### config.mk
export PLATFORM = asap7
export DESIGN_NAME = vector_mem_sequencer
export DESIGN_NICKNAME = d
export VERILOG_FILES = /design/src/rtl/vseq_pkg.sv /design/src/rtl/vseq_addr_gen.sv /design/src/rtl/vector_mem_sequencer.sv
export SDC_FILE = /design/constraint.sdc
export NUM_CORES = 1
export LEC_CHECK = 0
export BUFFER_PORTS_ARGS = -buffer_cell BUFx2_ASAP7_75t_R
export CORE_MARGIN = 1.5
export CORE_UTILIZATION = 54
export CORNER = WC
export DETAILED_ROUTE_END_ITERATION = 8
export PLACE_DENSITY_LB_ADDON = 0.3
export SLEW_MARGIN = 20
export SYNTH_ARGS = -nofsm -noshare
export SYNTH_HDL_FRONTEND = slang
export SYNTH_SLANG_ARGS = --single-unit
export TNS_END_PERCENT = 1
### constraint.sdc
# times in ps, capacitances in fF
create_clock -name clock -period 400 [get_ports clock]
set_clock_uncertainty 15 [all_clocks]
set_input_delay 20 -clock clock [delete_from_list [all_inputs] [get_ports clock]]
set_output_delay 20 -clock clock [all_outputs]
set_load 10 [all_outputs]
### src/rtl/vseq_pkg.sv
// Shared definitions for the vector memory sequencer: FSM state encoding,
// lane-index width helper and the byte order used to map lanes onto vectors.
package vseq_pkg;

    typedef enum logic [2:0] {
        IDLE    = 3'd0,
        LD_RD   = 3'd1,
        LD_LAST = 3'd2,
        LD_WB   = 3'd3,
        ST_WR   = 3'd4,
        ST_DONE = 3'd5
    } state_t;

    // Lane 0 occupies the most significant byte of a vector and the MSB T-register strobe.
    localparam bit LANE0_IS_MSB = 1'b1;

    function automatic int lane_w(input int lanes);
        return (lanes > 1) ? $clog2(lanes) : 1;
    endfunction

endpackage

### src/rtl/vseq_addr_gen.sv
// Address generator: latches base (and stride when VSEQ_STRIDE_EN is defined)
// at accept, then advances the address by one stride per lane step.
module vseq_addr_gen
    import vseq_pkg::*;
#(
    parameter int NUM_LANES = 4,
    parameter int ADDR_W    = 8,
    parameter int LANE_W    = lane_w(NUM_LANES)
) (
    input  logic              clock,
    input  logic              reset,
    input  logic              load,
    input  logic              step,
    input  logic [ADDR_W-1:0] base_addr,
`ifdef VSEQ_STRIDE_EN
    input  logic [ADDR_W-1:0] stride,
`endif
    output logic [ADDR_W-1:0] addr,
    output logic [LANE_W-1:0] lane
);

`ifdef VSEQ_STRIDE_EN
    logic [ADDR_W-1:0] stride_q;
`endif

    // Address accumulates one stride per lane, so no multiplier is needed and wrap is free.
    always_ff @(posedge clock) begin
        if (reset) begin
            addr     <= '0;
            lane     <= '0;
`ifdef VSEQ_STRIDE_EN
            stride_q <= '0;
`endif
        end else if (load) begin
            addr     <= base_addr;
            lane     <= '0;
`ifdef VSEQ_STRIDE_EN
            stride_q <= stride;
`endif
        end else if (step) begin
`ifdef VSEQ_STRIDE_EN
            addr     <= addr + stride_q;
`else
            addr     <= addr + ADDR_W'(1);
`endif
            lane     <= lane + LANE_W'(1);
        end
    end

endmodule

### src/rtl/vector_mem_sequencer.sv
// Sequences vload/vstore byte transfers between data memory and the vector datapath.
// Optional macro VSEQ_STRIDE_EN adds a latched per-lane address stride input.
module vector_mem_sequencer
    import vseq_pkg::*;
#(
    parameter int NUM_LANES = 4,
    parameter int DATA_W    = 8,
    parameter int ADDR_W    = 8,
    localparam int LANE_W   = lane_w(NUM_LANES)
) (
    input  logic                        clock,
    input  logic                        reset,
    input  logic                        start,
    input  logic                        is_store,
    input  logic [ADDR_W-1:0]           base_addr,
    input  logic [NUM_LANES*DATA_W-1:0] x1_data,
`ifdef VSEQ_STRIDE_EN
    input  logic [ADDR_W-1:0]           stride,
`endif
    input  logic [DATA_W-1:0]           mem_q,
    output logic                        busy,
    output logic                        done,
    output logic [ADDR_W-1:0]           mem_addr,
    output logic                        mem_read,
    output logic                        mem_write,
    output logic [DATA_W-1:0]           mem_wdata,
    output logic [LANE_W-1:0]           lane_sel,
    output logic                        vout_sel,
    output logic [NUM_LANES-1:0]        t_ld,
    output logic                        vrf_write
);

    localparam logic [LANE_W-1:0] LAST_LANE = LANE_W'(NUM_LANES - 1);

    state_t                        state, next_state;
    logic [NUM_LANES*DATA_W-1:0]   x1_q;
    logic [ADDR_W-1:0]             cur_addr;
    logic [LANE_W-1:0]             lane;
    logic                          accept, step;
    logic [DATA_W-1:0]             lane_byte;

    function automatic int lane_pos(input logic [LANE_W-1:0] l);
        return LANE0_IS_MSB ? (NUM_LANES - 1 - int'(l)) : int'(l);
    endfunction

    function automatic logic [NUM_LANES-1:0] lane_strobe(input logic [LANE_W-1:0] l);
        return NUM_LANES'(1) << lane_pos(l);
    endfunction

    assign accept    = (state == IDLE) && start;
    assign lane_byte = DATA_W'(x1_q >> (DATA_W * lane_pos(lane)));

    vseq_addr_gen #(
        .NUM_LANES (NUM_LANES),
        .ADDR_W    (ADDR_W)
    ) u_addr_gen (
        .clock     (clock),
        .reset     (reset),
        .load      (accept),
        .step      (step),
        .base_addr (base_addr),
`ifdef VSEQ_STRIDE_EN
        .stride    (stride),
`endif
        .addr      (cur_addr),
        .lane      (lane)
    );

    // NOTE: sequential state uses non-blocking assignments so every register samples pre-edge values.
    always_ff @(posedge clock) begin
        if (reset) begin
            state <= IDLE;
            x1_q  <= '0;
        end else begin
            state <= next_state;
            if (accept) x1_q <= x1_data;
        end
    end

    // NOTE: every output gets a default before the case so no path infers a latch.
    always_comb begin
        next_state = state;
        step       = 1'b0;
        busy       = 1'b0;
        done       = 1'b0;
        mem_addr   = '0;
        mem_read   = 1'b0;
        mem_write  = 1'b0;
        mem_wdata  = '0;
        lane_sel   = '0;
        vout_sel   = 1'b0;
        t_ld       = '0;
        vrf_write  = 1'b0;
        unique case (state)
            IDLE: begin
                if (start) next_state = is_store ? ST_WR : LD_RD;
            end
            LD_RD: begin
                busy     = 1'b1;
                mem_read = 1'b1;
                mem_addr = cur_addr;
                step     = 1'b1;
                // Read data lags the address by one cycle, so lane k-1 is captured while lane k is read.
                if (lane != '0) begin
                    vout_sel = 1'b1;
                    t_ld     = lane_strobe(lane - LANE_W'(1));
                end
                if (lane == LAST_LANE) next_state = LD_LAST;
            end
            LD_LAST: begin
                busy       = 1'b1;
                vout_sel   = 1'b1;
                t_ld       = lane_strobe(LAST_LANE);
                next_state = LD_WB;
            end
            LD_WB: begin
                busy       = 1'b1;
                vrf_write  = 1'b1;
                done       = 1'b1;
                next_state = IDLE;
            end
            ST_WR: begin
                busy      = 1'b1;
                mem_write = 1'b1;
                mem_addr  = cur_addr;
                mem_wdata = lane_byte;
                lane_sel  = lane;
                step      = 1'b1;
                if (lane == LAST_LANE) next_state = ST_DONE;
            end
            ST_DONE: begin
                busy       = 1'b1;
                done       = 1'b1;
                next_state = IDLE;
            end
            default: next_state = IDLE;
        endcase
        // Reset blanks the strobes in the cycle it is asserted, so an interrupted store writes nothing more.
        if (reset) begin
            step      = 1'b0;
            busy      = 1'b0;
            done      = 1'b0;
            mem_addr  = '0;
            mem_read  = 1'b0;
            mem_write = 1'b0;
            mem_wdata = '0;
            lane_sel  = '0;
            vout_sel  = 1'b0;
            t_ld      = '0;
            vrf_write = 1'b0;
        end
    end

endmodule

==> out/results.ini, run 1 <==
[placement]
dp_slack_ps = -0.224
portBuffers = 71
dpl_cell_area_sq_um = 44.3
dp_hpwl_microns = 617
gp_congestion = 0.565

[global_route]
overflow = 0
grt_pass1_vias = 3349
grt_max_degree = 46
grt_pass1_wl_mm = 1.52
grt.total_usage_pct = 8.38

[power]
p_per_area_nw_per_um2 = 10500
worst_ir_drop_vdd_uv = 3300
finalPower_mw = 0.578
p_leak_nw = 805
p_sw_share_pct = 39.0
p_int_mw = 0.352
comb_power_share_pct = 57.3
p_seq_share_pct = 32.5
p_sw_mw = 0.226
clockPowerShare_pct = 10.2

[timing]
hold_viol = 0
period_share_pct = 114
rsz0062_at_grt = true
slew_headroom_pct = 64.8
fin_setup_tns_ps = -1142
drv_slew = 0
fin_ws_ps = -57.7
finalSetupViolCount = 32
post-route-min-period_ps = 458
tightest_slew_ps = 113
fmax_ghz = 2.19

[routing]
wl_m3_microns = 455
detail-route-antenna-nets = 0
avgRoutedWirePerCell_microns = 1.77
drt_iter0_drc = 68
routed_wl_microns = 945
via_per_inst = 6.54
drcViolationCount = 0
firstDrtPassIters = 4
wl_m2_microns = 353
routed-via-count = 3501
wl_m4_microns = 90

[synth]
ys.flop_type = DFFHQNx1
synth_top_area_share_pct = 32.6
synth_area_sq_um = 40.2
ys_top_cells_by_count = 54 x BUFx2, 52 x OA211x2, 45 x DFFHQNx1
syn_nets = 388
avgSynthCellArea_sq_um = 0.120
synthTopCellsByArea = DFFHQNx1 33%, OA211x2 15%, BUFx2 9.8%, NAND2x1 7.8%, AO21x1 4.8%
ys_async_sr_fraction_pct = 0
ys_ff_latch = 45
yosysTopAreaCell = DFFHQNx1
synth_most_common_cell = BUFx2
yosysUniqueCellTypes = 34
ys_seq_area_share_pct = 32.6
syn_inst = 336
ys_warn_count = 1

[critical_path]
crit_path_end_kind = output pin
cpMaxStageDelayCell = DFFHQNx2
arrival_ps = 423
worst_path_largest_cell_delay_ps = 126
required_ps = 365
r2r_slack_ps = -13
worst-setup-path-type = reg2out
crit_chain = XNOR2x1 -> OR3x2 -> BUFx6f -> NOR2x1 -> BUFx6f
path_buf_inv = 2
crit_path_start_kind = register
crit_top_cell = BUFx6f
critPathTopFamily = flip-flops
cp_max_fo = 5

[cells_and_area]
layout-drive-gt1-share_pct = 62.8
fin_area_sq_um = 55.1
n_antenna_cell = 0
nNetsFinal = 524
area_growth_pct = 37.0

[floorplanning]
die_h_microns = 11.6
io_pins = 80
die-area_sq_um = 135
initial_core_util_pct = 56.0
coreArea_sq_um = 71.9
fp-row-count = 31
die_x_microns = 11.6

[min_path]
hold_class = in2reg

[clock_network]
clock-sinks = 45
numCtsBuffers = 5
clock_path_buffers = 2
clock_latency_ps = 86
cts_tree = built
cts_root_buf = BUFx2
path_clk_slew_ps = 70
ctsHtreeMaxLevel = 2

[status]
violations = negative setup slack
status = finished, violations left

[job]
drv_cap = 0

[power groups by stage]
| stage | Sequential [mW] | Clock, mW | Combinational, mW |
|---|---|---|---|
| final | 0.188 | 0.0588 | 0.332 |
| after global placement | 0.194 | 0 | 0.277 |
| after CTS | 0.187 | 0.0592 | 0.323 |
| after floorplan | 0.185 | 0 | 0.281 |
| after detailed placement | 0.194 | 0 | 0.280 |
| after global routing | 0.190 | 0.0622 | 0.344 |
[registers in the layout (all words and copies together), names as in the netlist]
name and flops:
state 3, u_addr_gen.addr 8, u_addr_gen.lane 2, x1_q 32
[cell families (layout without fill, tap and decap cells)]
group | after synthesis | after routing | share of synthesized area (%)
compound gates | 107 | 107 | 29.1
xor+xnor | 3 | 3 | 1.27
buf+inv | 98 | 235 | 17.2
flops | 45 | 45 | 32.6
simple gates | 83 | 83 | 19.8
[metrics by stage]
stage          hold WS [ps]  cells  util, %
4_1_cts               0.451    530     76.0
2_1_floorplan          18.2    336        -
3_5_place_dp           47.4    429     61.6
5_1_grt              -0.408    535     76.7
6_report               2.62    535     76.7
3_3_place_gp           45.6    429     61.6
[worst register-to-register path, delay by kind of cell, from the launching register on]
| family | cells | stage delay, ps |
|---|---|---|
| flops | 1 | 126 |
| simple gates | 2 | 118 |
| buf+inv | 2 | 69 |
| xor+xnor | 1 | 46 |
| compound gates | 1 | 16 |
[timing repair]
item,in CTS,in global routing
endpoints found under the setup margin,30,57
hold buffers,83,4
pin swaps,3,2
hold endpoints to repair,44,4
setup buffers,10,1
gates cloned,0,0
resized for setup,104,4
[layout by cell type, fill, tap and decap left out, types with 7 or more instances in the layout]
cell type    n
OA211x2     52
DFFHQNx1    43
AO32x1       7
NOR2x1      12
INVx1       28
OA21x2      14
AO21x1      22
NAND2x1     36
AND3x1       7
BUFx6f      36
BUFx2      154
[final cells by class]
class	count	area (sq um)
inverter	32	1.46
clock inverter	2	0.204
fill	356	16.7
timing repair buffer	195	17.2
tap	62	1.81
multi-input combinational	193	20.7
clock buffer	6	0.569
sequential	45	13.2
[layer usage]
metal	global-route usage (%)	part of all wire, %
M2	18.8	37
M3	16.6	48
M4	2.82	9.5
M5	2.61	4.8
M6	0	0
M7	0	0
[worst paths after layout]
check | end | start | cells after the start
worst max-delay path | mem_addr[6] | state[2]$_SDFFE_PP0P_ | 5
worst min-delay path | u_addr_gen.addr[3]$_SDFFE_PP0P_ | reset | 4
worst max register to register | u_addr_gen.lane[1]$_SDFFE_PP0P_ | state[2]$_SDFFE_PP0P_ | 6
worst min register to register | x1_q[15]$_SDFFE_PP0P_ | x1_q[15]$_SDFFE_PP0P_ | 2
No activity file was read; power rests on OpenSTA's default activity.
==> inputs of run 2 (changes only) <==
==> constraint.sdc (replaced) <==
# times in ps, capacitances in fF
create_clock -name clock -period 432 [get_ports clock]
set_clock_uncertainty 15 [all_clocks]
set_input_delay 21.6 -clock clock [delete_from_list [all_inputs] [get_ports clock]]
set_output_delay 21.6 -clock clock [all_outputs]
set_load 10 [all_outputs]
==> run 2 against run 1 <==
  * The run still ends with negative setup slack unresolved
  * Power fell by 7.2%
  * Sequential cell count is the same
  * Via count fell by 0.97%
  * Sequential power down 7%
  * Setup slack better by 25 ps
  * Clock power up 21%
  * Critical path depth is the same
  * Final area is 2.4% lower
  * First-iteration DRC count grew 32%
  * Register-to-register slack gained 23 ps
  * Critical endpoint is now mem_addr[0]
  * Largest cell class unchanged
  * Highest routed layer unchanged
==> out/results.ini, run 2 (synthesis results as in run 1) <==
[status]
status = finished, violations left
violations = negative setup slack

[critical_path]
worst-setup-path-type = reg2out
r2r_slack_ps = 11  ; +23 ps
crit_chain = BUFx6f -> XNOR2x1 -> OR3x2 -> NOR2x1 -> BUFx6f
crit_path_start_kind = register
cp_max_fo = 5  ; unchanged
arrival_ps = 428  ; +6 ps
rr_startpoint = state[2]$_SDFFE_PP0P_
crit_end = mem_addr[0]
path_buf_inv = 2  ; unchanged
cpMaxStageDelayCell = DFFHQNx1
critPathTopFamily = simple AND/OR/NAND/NOR gates
r2r-end = u_addr_gen.addr[2]$_SDFFE_PP0P_
crit_path_end_kind = output pin
crit_top_cell = BUFx6f
reg2regPathDepth = 7  ; +1
worstSetupPathDepth = 5  ; unchanged
worst_path_largest_cell_delay_ps = 105  ; -21 ps
required_ps = 395  ; +30 ps
startpoint = state[2]$_SDFFE_PP0P_

[floorplanning]
die-area_sq_um = 135  ; unchanged
die_h_microns = 11.6  ; unchanged
coreArea_sq_um = 71.9  ; unchanged
initial_core_util_pct = 56.0  ; unchanged
fp-row-count = 31  ; unchanged
die_x_microns = 11.6  ; unchanged
io_pins = 80  ; unchanged

[global_route]
grt_pass1_wl_mm = 1.50  ; -1.3%
grt.total_usage_pct = 8.26  ; -0.12 points
grt_max_degree = 27  ; -41%
grt_pass1_vias = 3216  ; -4.0%
overflow = 0  ; unchanged

[cells_and_area]
regMostFlops = x1_q
ff_latch_area_sq_um = 13.1  ; -0.11%
nNetsFinal = 513  ; -2.1%
layout-drive-gt1-share_pct = 61.0  ; -1.8 points
final_common_cell = BUFx2
largestRegisters = x1_q x32, u_addr_gen.addr x8, state x3
n_antenna_cell = 0  ; unchanged
final_cell_mix = 149 x BUFx2, 52 x OA211x2, 44 x DFFHQNx1
fin_area_sq_um = 53.8  ; -2.4%
multi_input_area_sq_um = 20.7  ; about the same
area_growth_pct = 33.7
final.fill_count = 361  ; +1.4%
largest_reg_flops = 32  ; unchanged

[routing]
routed-via-count = 3467  ; -0.97%
drcViolationCount = 0  ; unchanged
drt_iter0_drc = 90  ; +32%
routed_wl_microns = 943  ; -0.21%
firstDrtPassIters = 2  ; -2
avgRoutedWirePerCell_microns = 1.80  ; +1.9%
detail-route-antenna-nets = 0  ; unchanged
via_per_inst = 6.62  ; +1.1%

[clock_network]
path_clk_slew_ps = 69  ; about the same
clock-sinks = 45  ; unchanged
cts_root_buf = BUFx2
clock_latency_ps = 86  ; about the same
cts_tree = built
numCtsBuffers = 5  ; unchanged
clock_path_buffers = 2  ; unchanged
ctsHtreeMaxLevel = 2  ; unchanged

[timing]
hold_ws_ps = 3.15  ; +0.531 ps
drv_slew = 0  ; unchanged
fmax_ghz = 2.15
period_share_pct = 108
finalSetupViolCount = 25  ; -22%
post-route-min-period_ps = 465
rsz0062_at_grt = true
fin_ws_ps = -32.8  ; +24.9 ps
slew_headroom_pct = 64.5  ; -0.25 points
hold_viol = 0  ; unchanged
tightest_slew_ps = 113  ; +0.799 ps

[power]
p_int_mw = 0.331  ; -6.0%
p_leak_nw = 766  ; -4.8%
clockPowerShare_pct = 13.2  ; +3.0 points
p_sw_mw = 0.205  ; -9.1%
p_sw_share_pct = 38.2  ; -0.81 points
p_seq_share_pct = 32.6  ; about the same
comb_power_share_pct = 54.2  ; -3.1 points
p_per_area_nw_per_um2 = 9980  ; -4.9%
worst_ir_drop_vdd_uv = 3270  ; -0.84%

[min_path]
hold_class = in2reg
min_from = base_addr[4]

[placement]
portBuffers = 71  ; unchanged
gp_congestion = 0.559  ; -1.1%
dp_hpwl_microns = 610  ; -1.2%
dpl_cell_area_sq_um = 43.2  ; -2.4%

[job]
drv_cap = 0  ; unchanged

[run 2: worst min path at each step]
stage,endpoint,slack [ps],depth (start not counted)
2_1_floorplan,u_addr_gen.addr[3]$_SDFFE_PP0P_,20,2
3_3_place_gp,u_addr_gen.addr[3]$_SDFFE_PP0P_,47,3
3_5_place_dp,u_addr_gen.addr[3]$_SDFFE_PP0P_,49,3
4_1_cts,u_addr_gen.lane[1]$_SDFFE_PP0P_,0.9,3
5_1_grt,u_addr_gen.lane[1]$_SDFFE_PP0P_,0.6,3
6_report,u_addr_gen.addr[4]$_SDFFE_PP0P_,3,4
[run 2: worst register-to-register path, stage delays in order, from the launching register on]
cell      delay (ps)
DFFHQNx1         105
BUFx6f            39
BUFx2             32
XOR2x1            47
AO32x2            74
AO21x1            41
AOI21x1           18
BUFx2             32
[run 2: per-layer routing]
layer | routed length [microns] | vias to the layer above | GRT usage [%]
M7 | 0 | - | 0
M6 | 0 | 0 | 0
M5 | 45 | 0 | 2.88
M4 | 78 | 46 | 2.32
M3 | 451 | 238 | 16.0
M2 | 367 | 1808 | 19.0
M1 | - | 1375 | -
[run 2: final cells by class]
class / count / area share (%)
Timing Repair Buffer: 183 / 28.9
Clock inverter: 1 / 0.217
Sequential cell: 45 / 24.4
Clock buffer: 7 / 1.87
Multi-Input combinational cell: 194 / 38.5
Inverter: 32 / 2.68
Tap cell: 62 / 3.36
[run 2: what timing repair did]
action,CTS,global route
endpoints found under the setup margin,28,27
resized for setup,81,11
hold endpoints to repair,42,0
setup buffers,8,1
pin swaps,5,7
hold buffers,85,0
gates cloned,1,0
[run 2: stage by stage]
step | setup TNS, ps | total power [mW] | utilization (%) | cells | setup WS, ps
finish | -362 | 0.537 | 74.8 | 524 | -32.8
global route | -738 | 0.553 | 74.8 | 524 | -48.9
CTS | -287 | 0.529 | 74.3 | 523 | -25.8
detailed placement | 0 | 0.424 | 60.1 | 421 | 12.8
global placement | 0 | 0.422 | 60.1 | 421 | 20.2
floorplan | 0 | 0.431 | - | 336 | 11.6
[run 2: power groups by stage]
stage          registers (mW)  clock network (mW)  logic, mW
4_1_cts                 0.174              0.0713      0.283
6_report                0.175              0.0711      0.291
3_5_place_dp            0.180                   0      0.244
3_3_place_gp            0.180                   0      0.242
5_1_grt                 0.177              0.0737      0.302
2_1_floorplan           0.171                   0      0.259
==> inputs of run 3 (changes only) <==
--- a/config.mk
+++ b/config.mk
@@ -6,8 +6,10 @@
 export NUM_CORES = 1
 export LEC_CHECK = 0
 export BUFFER_PORTS_ARGS = -buffer_cell BUFx2_ASAP7_75t_R
+export CELL_PAD_IN_SITES_DETAIL_PLACEMENT = 2
+export CELL_PAD_IN_SITES_GLOBAL_PLACEMENT = 2
 export CORE_MARGIN = 1.5
-export CORE_UTILIZATION = 54
+export CORE_UTILIZATION = 33
 export CORNER = WC
 export DETAILED_ROUTE_END_ITERATION = 8
 export PLACE_DENSITY_LB_ADDON = 0.3
==> run 3 against run 2 <==
  * The flow still finishes with violations (negative setup slack)
  * First-iteration DRC count is 4.4% lower
  * Global-route usage is 1.5 points lower
  * Sequential power hardly changed
  * Power is 3.8% lower
  * Largest cell class unchanged
  * Hold slack better by 2.1 ps
  * Critical path type unchanged
  * Sequential cell count stayed put
  * Fmax is 2.4% higher
  * Critical path depth is 1 lower
  * Wire length is 16% higher
==> out/results.ini, run 3 (synthesis results as in run 1) <==
[routing]
wl_m3_microns = 540  ; +20%
routed_wl_mm = 1.10  ; +16%
wl_m4_microns = 60  ; -23%
drt_iter0_drc = 86  ; -4.4%
wl_m2_microns = 447  ; +22%
routed-via-count = 3384  ; -2.4%
firstDrtPassIters = 3  ; +1
avgRoutedWirePerCell_microns = 2.04  ; +14%
via_per_inst = 6.31  ; -4.6%
drcViolationCount = 0  ; unchanged
detail-route-antenna-nets = 0  ; unchanged

[clock_network]
cts_tree = built
numCtsBuffers = 5  ; unchanged
cts_root_buf = BUFx4
path_clk_slew_ps = 41  ; -29 ps
clock_latency_ps = 83  ; -4 ps
clock_path_buffers = 2  ; unchanged
ctsHtreeMaxLevel = 2  ; unchanged
clock-sinks = 45  ; unchanged

[status]
status = finished, violations left
violations = negative setup slack

[cells_and_area]
regMostFlops = x1_q
final_cell_mix = 140 x BUFx2, 52 x OA211x2, 42 x DFFHQNx1
area_growth_pct = 31.6
largestRegisters = x1_q x32, u_addr_gen.addr x8, state x3
largest_reg_flops = 32  ; unchanged
final.fill_count = 787  ; +120%
nNetsFinal = 507  ; -1.2%
fin_area_sq_um = 53.0  ; -1.5%
n_antenna_cell = 0  ; unchanged
final_common_cell = BUFx2
layout-drive-gt1-share_pct = 60.7  ; -0.29 points

[power]
p_seq_share_pct = 34.1  ; +1.5 points
worst_ir_drop_vdd_uv = 4400  ; +35%
comb_power_share_pct = 55.5  ; +1.3 points
p_per_area_nw_per_um2 = 9750  ; -2.3%
p_leak_nw = 727  ; -5.1%
p_sw_mw = 0.204  ; -0.30%
clockPowerShare_pct = 10.5  ; -2.7 points
p_int_mw = 0.311  ; -6.0%
p_sw_share_pct = 39.6  ; +1.4 points

[timing]
slew_headroom_pct = 57.6  ; -7.0 points
finalSetupViolCount = 15  ; -40%
hold_ws_ps = 5.22  ; +2.07 ps
drv_slew = 0  ; unchanged
tightest_slew_ps = 136  ; +22.3 ps
period_share_pct = 105  ; -2.5 points
hold_viol = 0  ; unchanged
fin_ws_ps = -21.9  ; +10.9 ps
post-route-min-period_ps = 454  ; -10.9 ps
rsz0062_at_grt = true
fmax_ghz = 2.20  ; +2.4%

[critical_path]
r2r_slack_ps = -1  ; -12 ps
required_ps = 395  ; about the same
worst-setup-path-type = reg2out
crit_path_start_kind = register
crit_chain = INVx1 -> AND3x2 -> AND3x1 -> BUFx3
cpMaxStageDelayCell = DFFHQNx2
arrival_ps = 417  ; -11 ps
cp_max_fo = 7  ; +2
worst_path_largest_cell_delay_ps = 120  ; +15 ps
crit_path_end_kind = output pin

[floorplanning]
fp-row-count = 40  ; +29%
initial_core_util_pct = 33.8  ; -22 points
die_x_microns = 14.0  ; +21%
die_h_microns = 14.0  ; +21%
die-area_sq_um = 197  ; +46%
coreArea_sq_um = 119  ; +66%
io_pins = 80  ; unchanged

[global_route]
grt_max_degree = 32  ; +19%
grt.total_usage_pct = 6.75  ; -1.5 points
grt_pass1_vias = 3416  ; +6.2%
grt_pass1_wl_mm = 1.74  ; +16%
overflow = 0  ; unchanged

[placement]
gp_congestion = 0.501  ; -10%
dp_hpwl_microns = 730  ; +20%
dp_slack_ps = 19.4  ; +6.66 ps
dpl_cell_area_sq_um = 43.5  ; +0.81%
portBuffers = 71  ; unchanged

[min_path]
hold_class = in2reg

[job]
drv_cap = 0  ; unchanged

run 3: per-layer routing:
| metal | vias to the layer above | global-route usage (%) | part of all wire (%) |
|---|---|---|---|
| M4 | 43 | 1.96 | 5.5 |
| M3 | 135 | 13.7 | 49 |
| M5 | 0 | 1.89 | 4.2 |
| M6 | 0 | 0 | 0 |
| M7 | - | 0 | 0 |
| M1 | 1362 | - | - |
| M2 | 1844 | 15.2 | 41 |
run 3: layout make-up:
cell class | instances | area (sq um) | share of cell area (%)
Clock buffer | 6 | 0.583 | 1.10
Tap cell | 80 | 2.33 | 4.40
Clock inverter | 2 | 0.175 | 0.330
Timing Repair Buffer | 177 | 14.8 | 27.9
Sequential cell | 45 | 13.2 | 24.9
Inverter | 32 | 1.44 | 2.73
Multi-Input combinational cell | 194 | 20.5 | 38.6
run 3: through the flow:
step | total power, mW | TNS [ps] | util, % | instances
floorplan | 0.431 | 0 | - | 336
global placement | 0.425 | 0 | 36.6 | 437
detailed placement | 0.429 | 0 | 36.6 | 437
CTS | 0.507 | -187 | 43.8 | 533
global route | 0.537 | -446 | 44.5 | 536
finish | 0.516 | -161 | 44.5 | 536
run 3: final timing paths:
path	from	end	cells after the start
worst max-delay path	state[0]$_SDFFE_PP0P_	t_ld[3]	4
worst min-delay path	base_addr[6]	u_addr_gen.addr[6]$_SDFFE_PP0P_	4
worst max register to register	state[2]$_SDFFE_PP0P_	u_addr_gen.addr[4]$_SDFFE_PP0P_	7
worst min register to register	u_addr_gen.addr[3]$_SDFFE_PP0P_	u_addr_gen.addr[3]$_SDFFE_PP0P_	2
run 3: power groups by stage:
stage | registers, mW | logic [mW] | clock network [mW]
after detailed placement | 0.182 | 0.247 | 0
after floorplan | 0.171 | 0.259 | 0
after CTS | 0.176 | 0.276 | 0.0554
after global routing | 0.178 | 0.302 | 0.0577
final | 0.176 | 0.286 | 0.0542
after global placement | 0.181 | 0.244 | 0
run 3: worst max-delay path: cells and delay by family (launching register included):
family | cells | cell delay (ps)
AND/OR/NAND/NOR | 2 | 118
buffers and inverters | 2 | 94
flip-flops | 1 | 120
run 3: repair_timing:
| action | in CTS | in global routing |
|---|---|---|
| gates resized for setup | 53 | 24 |
| pin swaps | 1 | 8 |
| cloned | 1 | 0 |
| hold buffers | 78 | 0 |
| setup buffers | 10 | 3 |
| setup endpoints to repair | 28 | 59 |
| endpoints found under the hold margin | 41 | 0 |
